==> src/rtl/dac_sample_pacer_pkg.sv <==
// Shared types and constants for the DAC sample pacer.
package dac_sample_pacer_pkg;

  localparam int unsigned SAMPLE_W = 10;

  typedef logic [SAMPLE_W-1:0] sample_t;

  localparam sample_t MIDSCALE_DEF = 10'h200;

  typedef enum logic [1:0] {
    ST_IDLE      = 2'd0,
    ST_LOAD      = 2'd1,
    ST_WAIT_LOW  = 2'd2,
    ST_WAIT_HIGH = 2'd3
  } pacer_state_e;

  // Saturating increment for the 8-bit event counters.
  function automatic logic [7:0] sat_inc8(input logic [7:0] v);
    return (v == 8'hFF) ? v : v + 8'd1;
  endfunction

endpackage

==> src/rtl/dac_sample_pacer_if.sv <==
// Producer write port plus DAC-side load/chip-select signals.
interface dac_sample_pacer_if;
  import dac_sample_pacer_pkg::*;

  sample_t wr_data;
  logic    wr_valid;
  logic    wr_ready;
  logic    dac_cs;
  sample_t data_out;
  logic    load;

  // Sources of samples and chip-select (producer and DAC SPI block).
  modport master (
    output wr_data, wr_valid, dac_cs,
    input  wr_ready, data_out, load
  );

  // The pacer itself.
  modport slave (
    input  wr_data, wr_valid, dac_cs,
    output wr_ready, data_out, load
  );
endinterface

==> src/rtl/dac_sample_pacer_sync_fifo.sv <==
// Single-clock FIFO with registered occupancy and first-word-fall-through head.
module dac_sample_pacer_sync_fifo #(
  parameter int unsigned WIDTH      = 10,
  parameter int unsigned DEPTH_LOG2 = 4
) (
  input  logic                  clk,
  input  logic                  rst_n,
  input  logic                  wr_en,
  input  logic [WIDTH-1:0]      wr_data,
  input  logic                  rd_en,
  output logic [WIDTH-1:0]      rd_data,
  output logic [DEPTH_LOG2:0]   level,
  output logic                  full,
  output logic                  empty
);

  localparam int unsigned DEPTH = 1 << DEPTH_LOG2;
  localparam int unsigned LVL_W = DEPTH_LOG2 + 1;

  logic [WIDTH-1:0]      mem [DEPTH];
  logic [DEPTH_LOG2-1:0] wr_ptr;
  logic [DEPTH_LOG2-1:0] rd_ptr;
  logic                  wr_ok;
  logic                  rd_ok;

  assign full    = (level == LVL_W'(DEPTH));
  assign empty   = (level == '0);
  assign rd_ok   = rd_en && !empty;
  assign wr_ok   = wr_en && (!full || rd_ok);
  assign rd_data = mem[rd_ptr];

  // Storage array; contents need no reset.
  always_ff @(posedge clk) begin
    if (wr_ok) mem[wr_ptr] <= wr_data;
  end

  // Pointers wrap modulo depth; level tracks net push/pop.
  always_ff @(posedge clk or negedge rst_n) begin
    if (!rst_n) begin
      wr_ptr <= '0;
      rd_ptr <= '0;
      level  <= '0;
    end else begin
      if (wr_ok) wr_ptr <= wr_ptr + DEPTH_LOG2'(1);
      if (rd_ok) rd_ptr <= rd_ptr + DEPTH_LOG2'(1);
      case ({wr_ok, rd_ok})
        2'b10:   level <= level + LVL_W'(1);
        2'b01:   level <= level - LVL_W'(1);
        default: level <= level;
      endcase
    end
  end

endmodule

==> src/rtl/dac_sample_pacer.sv <==
// Buffers producer samples and releases one per sample tick to the DAC SPI block,
// never issuing a load while a chip-select frame is outstanding.
module dac_sample_pacer
  import dac_sample_pacer_pkg::*;
#(
  parameter int unsigned DIV        = 1000,
  parameter int unsigned DEPTH_LOG2 = 4,
  parameter int unsigned CS_TIMEOUT = 2047,
  parameter sample_t     MIDSCALE   = MIDSCALE_DEF
) (
  input  logic                 sysclk,
  input  logic                 rst_n,
  input  logic                 enable,
  dac_sample_pacer_if.slave    bus,
  output logic [DEPTH_LOG2:0]  fifo_level,
  output logic [7:0]           underrun_cnt,
  output logic [7:0]           overrun_cnt,
  output logic                 cs_timeout
);

  localparam int unsigned TICK_W = 16;
  localparam int unsigned TO_W   = $clog2(CS_TIMEOUT + 1);

  logic [TICK_W-1:0] tick_cnt;
  logic              tick;
  logic              cs_meta;
  logic              cs_sync;
  logic              fifo_full;
  logic              fifo_empty;
  logic              fifo_rd;
  sample_t           fifo_head;

  pacer_state_e      state;
  pacer_state_e      state_next;
  logic [TO_W-1:0]   to_cnt;
  logic [TO_W-1:0]   to_cnt_next;
  logic              load_next;
  sample_t           data_next;
  logic [7:0]        under_next;
  logic [7:0]        over_next;
  logic              timeout_next;

  assign tick = enable && (tick_cnt == TICK_W'(DIV - 1));

  // Sample-rate divider; parked at zero while disabled.
  always_ff @(posedge sysclk or negedge rst_n) begin
    if (!rst_n) begin
      tick_cnt <= '0;
    end else if (!enable || tick) begin
      tick_cnt <= '0;
    end else begin
      tick_cnt <= tick_cnt + TICK_W'(1);
    end
  end

  // Two-flop synchroniser for chip-select; idles high (no frame).
  always_ff @(posedge sysclk or negedge rst_n) begin
    if (!rst_n) begin
      cs_meta <= 1'b1;
      cs_sync <= 1'b1;
    end else begin
      cs_meta <= bus.dac_cs;
      cs_sync <= cs_meta;
    end
  end

  assign bus.wr_ready = !fifo_full;
  assign fifo_rd      = (state == ST_LOAD);

  dac_sample_pacer_sync_fifo #(
    .WIDTH      (SAMPLE_W),
    .DEPTH_LOG2 (DEPTH_LOG2)
  ) u_fifo (
    .clk     (sysclk),
    .rst_n   (rst_n),
    .wr_en   (bus.wr_valid && bus.wr_ready),
    .wr_data (bus.wr_data),
    .rd_en   (fifo_rd),
    .rd_data (fifo_head),
    .level   (fifo_level),
    .full    (fifo_full),
    .empty   (fifo_empty)
  );

  // State and registered outputs; load/data_out are set on entry to LOAD.
  always_ff @(posedge sysclk or negedge rst_n) begin
    if (!rst_n) begin
      state        <= ST_IDLE;
      to_cnt       <= '0;
      bus.load     <= 1'b0;
      bus.data_out <= MIDSCALE;
      underrun_cnt <= '0;
      overrun_cnt  <= '0;
      cs_timeout   <= 1'b0;
    end else begin
      state        <= state_next;
      to_cnt       <= to_cnt_next;
      bus.load     <= load_next;
      bus.data_out <= data_next;
      underrun_cnt <= under_next;
      overrun_cnt  <= over_next;
      cs_timeout   <= timeout_next;
    end
  end

  // Next-state: tick dispatch, chip-select handshake and its timeout.
  always_comb begin
    state_next   = state;
    to_cnt_next  = to_cnt;
    load_next    = 1'b0;
    data_next    = bus.data_out;
    under_next   = underrun_cnt;
    over_next    = overrun_cnt;
    timeout_next = cs_timeout;

    if (tick && (state != ST_IDLE)) over_next = sat_inc8(overrun_cnt);

    case (state)
      ST_IDLE: begin
        if (tick) begin
          if (!fifo_empty) begin
            state_next = ST_LOAD;
            load_next  = 1'b1;
            data_next  = fifo_head;
          end else begin
            under_next = sat_inc8(underrun_cnt);
          end
        end
      end
      ST_LOAD: begin
        state_next  = ST_WAIT_LOW;
        to_cnt_next = '0;
      end
      ST_WAIT_LOW: begin
        if (!cs_sync) begin
          state_next = ST_WAIT_HIGH;
        end else if (to_cnt == TO_W'(CS_TIMEOUT - 1)) begin
          state_next   = ST_IDLE;
          timeout_next = 1'b1;
        end else begin
          to_cnt_next = to_cnt + TO_W'(1);
        end
      end
      ST_WAIT_HIGH: begin
        if (cs_sync) state_next = ST_IDLE;
      end
      default: state_next = ST_IDLE;
    endcase
  end

endmodule

==> src/flat_wrapper.sv <==
// flat-port wrapper written by rule: the top's interface ports become plain ports
module dac_sample_pacer_flat import dac_sample_pacer_pkg::*;
#(
  parameter int unsigned DIV        = 1000,
  parameter int unsigned DEPTH_LOG2 = 4,
  parameter int unsigned CS_TIMEOUT = 2047,
  parameter sample_t     MIDSCALE   = MIDSCALE_DEF
)
  (sysclk, rst_n, enable, fifo_level, underrun_cnt, overrun_cnt, cs_timeout, bus_wr_data, bus_wr_valid, bus_dac_cs, bus_wr_ready, bus_data_out, bus_load);
  dac_sample_pacer_if bus_i ();
  input  logic sysclk;
  input  logic rst_n;
  input  logic enable;
  output logic [DEPTH_LOG2:0] fifo_level;
  output logic [7:0] underrun_cnt;
  output logic [7:0] overrun_cnt;
  output logic cs_timeout;
  input wire logic [$bits(bus_i.wr_data)-1:0] bus_wr_data;
  input wire logic [$bits(bus_i.wr_valid)-1:0] bus_wr_valid;
  input wire logic [$bits(bus_i.dac_cs)-1:0] bus_dac_cs;
  output wire logic [$bits(bus_i.wr_ready)-1:0] bus_wr_ready;
  output wire logic [$bits(bus_i.data_out)-1:0] bus_data_out;
  output wire logic [$bits(bus_i.load)-1:0] bus_load;
  assign bus_i.wr_data = bus_wr_data;
  assign bus_i.wr_valid = bus_wr_valid;
  assign bus_i.dac_cs = bus_dac_cs;
  assign bus_wr_ready = bus_i.wr_ready;
  assign bus_data_out = bus_i.data_out;
  assign bus_load = bus_i.load;
  dac_sample_pacer #(.DIV(DIV), .DEPTH_LOG2(DEPTH_LOG2), .CS_TIMEOUT(CS_TIMEOUT), .MIDSCALE(MIDSCALE)) u_core (.sysclk(sysclk), .rst_n(rst_n), .enable(enable), .bus(bus_i), .fifo_level(fifo_level), .underrun_cnt(underrun_cnt), .overrun_cnt(overrun_cnt), .cs_timeout(cs_timeout));
endmodule
==> config.mk <==
export PLATFORM = asap7
export DESIGN_NAME = dac_sample_pacer_flat
export DESIGN_NICKNAME = d
export VERILOG_FILES = /design/src/rtl/dac_sample_pacer_pkg.sv /design/src/rtl/dac_sample_pacer_if.sv /design/src/rtl/dac_sample_pacer_sync_fifo.sv /design/src/rtl/dac_sample_pacer.sv /design/src/flat_wrapper.sv
export SDC_FILE = /design/constraint.sdc
export NUM_CORES = 1
export LEC_CHECK = 0
export BUFFER_PORTS_ARGS = -buffer_cell BUFx2_ASAP7_75t_R
export CORE_ASPECT_RATIO = 0.5
export CORE_UTILIZATION = 45
export CORNER = BC
export DETAILED_ROUTE_END_ITERATION = 8
export GPL_ROUTABILITY_DRIVEN = 0
export HOLD_SLACK_MARGIN = 10.0
export SLEW_MARGIN = 20
export SYNTH_ARGS = -nofsm -noshare
export SYNTH_HDL_FRONTEND = slang
export SYNTH_SLANG_ARGS = --single-unit
==> constraint.sdc <==
# times in ps, capacitances in fF
create_clock -name sysclk -period 564 [get_ports sysclk]
set_input_delay 56.4 -clock sysclk [delete_from_list [all_inputs] [get_ports sysclk]]
set_output_delay 56.4 -clock sysclk [all_outputs]
set_load 1 [all_outputs]
* Word level (Yosys, flattened, before mapping) *
Memories as Yosys holds them, arrays and structs flattened. A register that Yosys moved wholly into a read port is not among the register bits.
Index checks and enable logic that the tools add are counted.

storage, ports and cells
  register bits = 62
  latch bits = 0
  RAM bits = 160
  ROM bits = 0
  output and inout bits = 34
  memories kept = 1

cells by class
  add/subtract/negate cells = 8
  multiply operators = 0
  divide/modulo/power cells = 0
  $lt $le $gt $ge = 0
  equality and inequality tests = 16
  shift-type cells = 0
  multiplexer cells = 16
  bitwise logic cells = 3
  reductions and logical operators = 22

memories
  memory             words  bits a word  rd ports  clocked after Yosys merged registers in  write ports  RTL line                          RTL
  u_core.u_fifo.mem  16     10           1         1                                        1            dac_sample_pacer_sync_fifo.sv:20  logic [WIDTH-1:0] mem [DEPTH];

operators with widths
  operator                                               number
  two-way mux 11 bit                                     2
  one-hot mux 11 bit (2 select lines)                    1
  adder 16 x 1 -> 16 bit, second input constant          1
  adder 8 x 1 -> 8 bit, second input constant            2
  equality test 16 x 10 -> 1 bit, second input constant  1
  equality test 8 bit, second input constant             2
  two-way mux 16 bit                                     1
  adder 11 x 1 -> 11 bit, second input constant          1
  equality test 11 bit, second input constant            1
  two-way mux 2 bit                                      5
  one-hot mux 5 bit (2 select lines)                     1
  AND reduction 3 bit                                    3
  adder 4 x 1 -> 4 bit, second input constant            2
  one-hot mux 2 bit (4 select lines)                     1
  AND reduction 4 bit                                    2
  equality test 2 bit, second input constant             3
  inequality test 2 x 1 -> 1 bit, second input constant  3
  nonzero test 2 bit                                     3
  adder 5 x 1 -> 5 bit, second input constant            1
  equality test 5 bit, second input constant             1
  logical AND 1 bit                                      5
  zero test 5 bit                                        1
  two-way mux 1 bit                                      5
  subtractor 5 x 1 -> 5 bit, second input constant       1
  other kinds (8)                                        16

* Longest topological paths before layout *
Gate-level depths: netlist of the first run.

  depth after elaboration = 7
  depth in mapped cells = 10
  depth with buffers taken out = 9

* Modules after synthesis *
Synthesis of the first run repeated with hierarchy kept, for this count alone.

second synthesis, totals
  cells, all modules = 1201
  area total of the unflattened synthesis = 161.182 µm²

modules (own cells, without submodules)
  module                      instances  cells an instance  area each (µm²)
  dac_sample_pacer_sync_fifo  1          909                117.967
  dac_sample_pacer            1          292                43.215

* Worst setup path after synthesis of the first run *
Ideal clock, no wire load.

  path kind = reg-to-reg
  start = register u_core.u_fifo.level[1]
  end = register u_core.u_fifo.level[4]
  library setup time = 14.7 ps
  data arrival time = 242.1 ps
  data required time = 549.3 ps
  setup slack = 307.2 ps
  stages on the path, launching flop included = 10
  buffers on the path = 0
  period minus slack after synthesis = 256.8 ps
  path through = DFFASRHQNx1 -> AND5x1 -> OR3x1 -> NOR2x1 -> INVx1 -> FAx1 -> INVx1 -> AND3x1 -> AO32x1 -> XNOR2x2

on the way
  cells in the longest elaborated chain, start to end = 7

RTL lines
  element                                                                   RTL line                          RTL
  start, declared                                                           dac_sample_pacer_sync_fifo.sv:12  output logic [DEPTH_LOG2:0] level,
  start signal, assigned                                                    dac_sample_pacer_sync_fifo.sv:47  2'b10: level <= level + LVL_W'(1);
  start signal, assigned                                                    dac_sample_pacer_sync_fifo.sv:48  2'b01: level <= level - LVL_W'(1);
  start signal, assigned                                                    dac_sample_pacer_sync_fifo.sv:49  default: level <= level;
  zero test 5 bit                                                           dac_sample_pacer_sync_fifo.sv:27  assign empty = (level == '0);
  zero test 1 bit                                                           --
  logical AND 1 bit                                                         dac_sample_pacer_sync_fifo.sv:28  assign rd_ok = rd_en && !empty;
  logical OR 1 bit                                                          dac_sample_pacer_sync_fifo.sv:29  assign wr_ok = wr_en && (!full || rd_ok);
  logical AND 1 bit                                                         dac_sample_pacer_sync_fifo.sv:29
  equality test 2 x 1 -> 1 bit or equality test 2 bit (tied branches)       dac_sample_pacer_sync_fifo.sv:46  case ({wr_ok, rd_ok})
  one-hot mux 5 bit (2 select lines) or nonzero test 2 bit (tied branches)  --

Parallel ways exist; a longest one is shown, timed or not.
A chain may end at the register's enable or synchronous reset.

==> results.md, run 1 <==
- Status: finished, final reports clean
- Final core utilization: 49.0%
- FMAX: ~2500 MHz
- Fin cells: roughly 1,400
- Drt first pass iters: 3
- M4 usage in global routing: under 10%
- Vias in the first global route: between 8,000 and 9,000
- Final ANT Viol Nets: 0
- First-pass GRT wire length: 4850 um
- Global Route M2 Usage: 23.6%
- Cell Area, Placed: approximately 160 um^2
- Detailed Route WL: between 3000 and 4000 um
- Synth Register Bits: between 200 and 250
- Total CTS buffers: 13
- Kind of critical path: reg -> reg
- Final setup skew: around 6.5 ps
- Final instance area: around 170 um^2
- CTS tree: built
- Total die area: ~440 um^2
- Nets: between 1,000 and 1,500
- Final Setup Violations: 0
- Routed wl M3: around 1400 um
- Post-DP HPWL: 2100 um
- MaxCap Viol Count: 0
- Sequential fraction of the synthesis area: between 40% and 50%
- Post-Syn Area: about 160 um^2
- Leak: about 0.094 uW
- Crit-path max cell delay: ~120 ps
- Slowest cell on the critical path: DFFASRHQNx1
- Grt M3 use: between 10% and 20%
- Grt total ovfl: 0
- Worst hold path class: in -> async
- Prevailing post-synth register cell: DFFHQNx1
- I/O pin cnt: between 40 and 50
- Worst Max-Slew Pin Slew: between 200 and 250 ps
- Average cell area after synthesis: between 0.1 and 0.15 um^2
- Worst-path cell chain: INVx1, OA211x2, OA33x2, AO21x1, OA21x2
- Syn Inst Count: 1,183
- Worst-Skew Late Latency: ~63 ps
- Slew headroom: about a third
- H-tree depth: 1
- Clock tree sinks: about 230
- Wire per inst: 2.33 um
- Synth warn: 1
- DRT M2 WL: roughly 1500 um
- Min Hold Slack: 14.9 ps
- CP endpoint kind: register
- Setup bufs post-CTS: 0
- Layout cell share with drive strength beyond 1: between 20% and 30%
- Crit path max fanout: 42
- Port bufs: 48
- ANT cells: 0
- CTS clk-pin slew, worst paths: 14 ps
- Worst EP arrival: 449 ps
- Pwr dens: around 14,000 nW/um^2
- Maximum clock path buffer count: 3
- DR vias: ~11,000
- Fin crit share: a little over two thirds
- Gr usage total: just under 9%
- M4 WL post-DR: ~260 um
- RSZ-0062 raised after global routing: false
- Hold Vio Cnt, Final: 0
- CP Data Required Time: 621 ps
- Post-CTS sizing: 0
- Initial core utilization: a little under half
- GR peak layer: M2
- TNS Setup: 0 ps
- DRC viols: 0
- Hold_buf cts: 4
- Asr flop ratio synth: 31.0%
- Max-slew violations: 0
- Root buffer cell: BUFx8
- Die X: 28.5 um
- Tmin final: just under 400 ps
- VDD IR-drop max: 0.00321 V
- Die H: 15.3 um
- Placed cell count: roughly 1,300
- Via density: 7.71
- Largest net degree at the start of global routing: 72
- Worst Setup Start Kind: register
- Detailed Route Iter0 Violations: 236
- Rows: 48
- Fillers: between 1,500 and 2,000
- Core ar.: between 300 and 400 um^2
- Area Overhead vs Synth: 6.12%
- Synth cell types: 33
-- routing by layer --
| metal | vias up | share of wire [%] |
|---|---|---|
| M1 | 3959 | - |
| M4 | 56 | 8.0 |
| M2 | 6009 | 46 |
| M5 | 0 | 2.1 |
| M7 | - | 0 |
| M3 | 519 | 44 |
| M6 | 0 | 0 |
-- critical path, delay by kind of cell (launching register included) --
| family | cells | cell delay (ps) |
|---|---|---|
| compound gates | 4 | 128 |
| buf+inv | 1 | 117 |
| flops | 1 | 125 |
-- report_power, final --
group	total [uW]	internal [uW]	leakage (uW)	switching, uW
Combinational	756	445	0.0586	311
Sequential	1160	965	0.0311	192
Clock	452	231	0.00479	220
Total	2360	1640	0.0945	724
-- Yosys cell counts, types with 19 or more instances --
library cell / n / share of area (%)
INVx1: 142 / 3.9
OR3x1: 19 / 1.0
NAND2x1: 195 / 11
DFFHQNx1: 160 / 29
OA33x2: 20 / 1.8
OR4x1: 19 / 1.2
OA211x2: 81 / 6.0
AND3x1: 26 / 1.4
XNOR2x2: 20 / 2.0
BUFx2: 83 / 3.8
NOR2x1: 79 / 4.4
OA21x2: 104 / 6.7
DFFASRHQNx1: 72 / 17
AO21x1: 93 / 5.1
-- per-stage QoR --
stage / power (uW) / setup slack [ps]
after floorplan: 1840 / 307
after global placement: 1920 / 195
after detailed placement: 1920 / 189
after CTS: 2370 / 182
after global routing: 2440 / 161
final: 2360 / 172
-- cell usage in the layout (no fill, tap or decap), types with 26 or more instances in the layout --
cell	synthesis	final
INVx1	142	142
NAND2x1	195	195
DFFHQNx1	160	160
NOR2x1	79	79
OA21x2	104	104
TIEHIx1	1	72
DFFASRHQNx1	72	72
AND3x1	26	26
AO21x1	93	93
OA211x2	81	81
BUFx2	83	52
-- final timing paths --
path                                    startpoint                      to  slack [ps]  cells after the start
min                                          rst_n        u_core.to_cnt[7]          15                      2
min in group sysclk                     bus_dac_cs          u_core.cs_meta          19                      3
max                        u_core.u_fifo.rd_ptr[2]  u_core.bus.data_out[2]         172                      5
max in group asynchronous                    rst_n   u_core.overrun_cnt[3]         455                      3
min reg2reg                         u_core.cs_meta          u_core.cs_sync          29                      1
max reg2reg                u_core.u_fifo.rd_ptr[2]  u_core.bus.data_out[2]         172                      5
-- registers in the layout (all words and copies together) (netlist names) --
name / cells
u_core.u_fifo.level: 5
u_core.cs_meta: 1
u_core.u_fifo.rd_ptr: 4
u_core.bus.data_out: 10
u_core.underrun_cnt: 8
u_core.cs_timeout: 1
u_core.state: 2
u_core.cs_sync: 1
u_core.tick_cnt: 16
u_core.to_cnt: 11
u_core.u_fifo.wr_ptr: 4
u_core.overrun_cnt: 8
u_core.bus.load: 1
u_core.u_fifo.mem: 160
-- final cells by class --
class / count / area (um^2) / area share, %
inverter: 142 / 6.21 / 3.69
timing repair buffer: 56 / 4.26 / 2.53
multi-input combinational: 723 / 72.1 / 42.8
sequential: 232 / 73.9 / 43.9
clock inverter: 4 / 0.554 / 0.329
tie: 72 / 3.15 / 1.87
clock buffer: 17 / 4.55 / 2.70
tap: 121 / 3.53 / 2.10
-- logic make-up after synthesis --
| family | count (synthesis) | synth area share [%] |
|---|---|---|
| fa+ha+maj | 1 | 0.129 |
| simple gates | 381 | 21.7 |
| buf+inv | 227 | 7.88 |
| compound gates | 312 | 20.7 |
| flops | 232 | 46.6 |
| other cells | 1 | 0.0276 |
| xor+xnor | 29 | 2.98 |
Power figures use the tool's default switching activity.
==> run 2: changes to the inputs <==
Clock period 564 ps to 380 ps, I/O delays scaled along.
==> results.md, run 2 (synthesis results as in run 1) <==
- Status: finished, final reports clean
- Crit path max fanout: 12
- Die H: between 15 and 20 um
- Kind of critical path: reg -> reg
- Final ANT Viol Nets: 0
- Via density: between 7 and 8
- Largest Register: u_core.u_fifo.mem
- CTS clk-pin slew, worst paths: approximately 37 ps
- Area Overhead vs Synth: 6.77%
- Routed wl M3: ~1400 um
- CP most frequent cell: OR4x1
- TNS Setup: 0 ps
- Worst hold path class: in -> reg
- FMAX: 3490 MHz
- Slew headroom: 36.6%
- CTS tree: built
- Seq pwr share: between 40 and 50%
- Total die area: ~440 um^2
- Detailed Route Iter0 Violations: 322
- Int Pwr: approximately 2400 uW
- Final Setup Violations: 0
- Grt total ovfl: 0
- Setup bufs post-CTS: 0
- Largest net degree at the start of global routing: just under 60
- Clock tree sinks: 232
- Gr usage total: ~8.5%
- Worst Setup Start Kind: register
- Final setup skew: 12.4 ps
- Layout cell share with drive strength beyond 1: 27.1%
- Max-slew violations: 0
- Drt first pass iters: 4
- Die X: around 29 um
- CP endpoint kind: register
- Crit-path max cell delay: around 56 ps
- Maximum clock path buffer count: 3
- Leak: 0.0951 uW
- Levels on crit path: 5
- RSZ-0062 raised after global routing: false
- Regs by FF count: u_core.u_fifo.mem (160), u_core.tick_cnt (16), u_core.to_cnt (11)
- Most frequent cells in the layout: NAND2x1, DFFHQNx1, INVx1, OA21x2, AO21x1
- R2r worst-path depth: 5
- M4 WL post-DR: ~230 um
- Commonest non-fill, non-tap cell in the layout: NAND2x1
- First-pass GRT wire length: approximately 4800 um
- MaxCap Viol Count: 0
- Worst reg-to-reg setup slack: approximately 93 ps
- DRC viols: 0
- Worst-path cell chain: OR5x1, OR4x1, OR4x1, INVx1, OA21x2
- I/O pin cnt: 49
- H-tree depth: 1
- Post-CTS sizing: 0
- Core ar.: about 340 um^2
- Hold Vio Cnt, Final: 0
- Combinational share of power: roughly a third
- VDD IR-drop max: 0.00620 V
- Max reg flops: 160
- Fin crit share: 75.4%
- Clk pwr share: a little under a fifth
- Slowest cell on the critical path: OR4x1
- Root buffer cell: BUFx8
- Worst Setup SP: u_core.tick_cnt[5]
- Tmin final: between 200 and 300 ps
- CP Data Required Time: approximately 430 ps
- ANT cells: 0
- Nets: about 1,300
- Total CTS buffers: 13
- Rows: 48
- Psw: 1040 uW
- Pwr dens: about 20,000 nW/um^2
- Wire per inst: about 2.2 um
- Vias in the first global route: about 9,100
- Detailed Route WL: 3080 um
- Top Layer Used: M5
- Worst-Skew Late Latency: around 70 ps
- Worst R2R Start: u_core.tick_cnt[5]
- Power consumption: between 3000 and 4000 uW
- Port bufs: 48
- Fillers: between 1,500 and 2,000
- Sw Ratio: 30.2%
- DRT M2 WL: ~1400 um
- Worst EP arrival: about 330 ps
- Crit Reg-Reg Endpoint: u_core.bus.data_out[4]
- Crit path to: u_core.bus.data_out[4]
- Post-DP HPWL: 1990 um
- DR vias: about 10,000
- Hold path cells: 3
- Critical path buffers and inverters: 1
- Worst Max-Slew Pin Slew: a little over 200 ps
- Initial core utilization: a little under half
- Delay-heaviest family, CP: simple AND/OR/NAND/NOR gates
## run 2: changes by cell type in the layout (fill, tap and decap cells not counted), sizes merged
| cell | delta |
|---|---|
| INV | -2 |
| BUF | +20 |
## run 2: per-layer routing
metal  up-vias  GRT usage, %
M1        3995             -
M6           0             0
M5           0          1.23
M7           -             0
M4          61          1.64
M3         477          16.2
M2        5811          22.3
## run 2: worst min-delay path by stage
stage / startpoint / endpoint / slack [ps]
after floorplan: rst_n / u_core.bus.data_out[9] / 12
after CTS: bus_wr_data[2] / u_core.u_fifo.mem[3][2] / 10
after global placement: u_core.cs_meta / u_core.cs_sync / 34
after detailed placement: u_core.cs_meta / u_core.cs_sync / 35
after global routing: bus_wr_data[8] / u_core.u_fifo.mem[3][8] / 13
final: bus_wr_data[8] / u_core.u_fifo.mem[3][8] / 6
## run 2: what timing repair did
action                                  CTS  global route
hold buffers                             13             4
endpoints found under the hold margin    37             6
endpoints found under the setup margin    0             0
## run 2: final cells by class
cell class	instances	area (um^2)	share of cell area [%]
inverters	142	6.21	3.67
tie cells	72	3.15	1.86
clock buffers	19	4.46	2.63
well taps	121	3.53	2.08
repair buffers	74	5.53	3.26
flip-flops and latches	232	73.9	43.7
clock inverters	2	0.394	0.232
multi-input cells	723	72.1	42.6
## run 2: power groups by stage
stage,logic (uW),clock network [uW],registers (uW)
finish,1110,641,1720
detailed placement,1090,0,1750
global placement,1080,0,1750
floorplan,1030,0,1700
CTS,1100,649,1720
global route,1160,675,1740
## run 2: through the flow
stage | area, um^2 | std cells | setup WS, ps | util, % | hold WS, ps
6_report | 169 | 1385 | 93.5 | 49.3 | 5.64
5_1_grt | 169 | 1385 | 85.6 | 49.3 | 13.1
4_1_cts | 169 | 1381 | 95.4 | 49.2 | 10.3
3_5_place_dp | 163 | 1347 | 98.8 | 47.5 | 34.6
3_3_place_gp | 163 | 1347 | 99.1 | 47.5 | 34.1
2_1_floorplan | 162 | 1254 | 123 | - | 12.2
## run 2: worst register-to-register path: cells and delay by family (launching register included)
kind / cells / stage delay (ps)
AND/OR/NAND/NOR: 3 / 137
flip-flops: 1 / 54
buffers and inverters: 1 / 51
AO/OA/AOI/OAI: 1 / 29
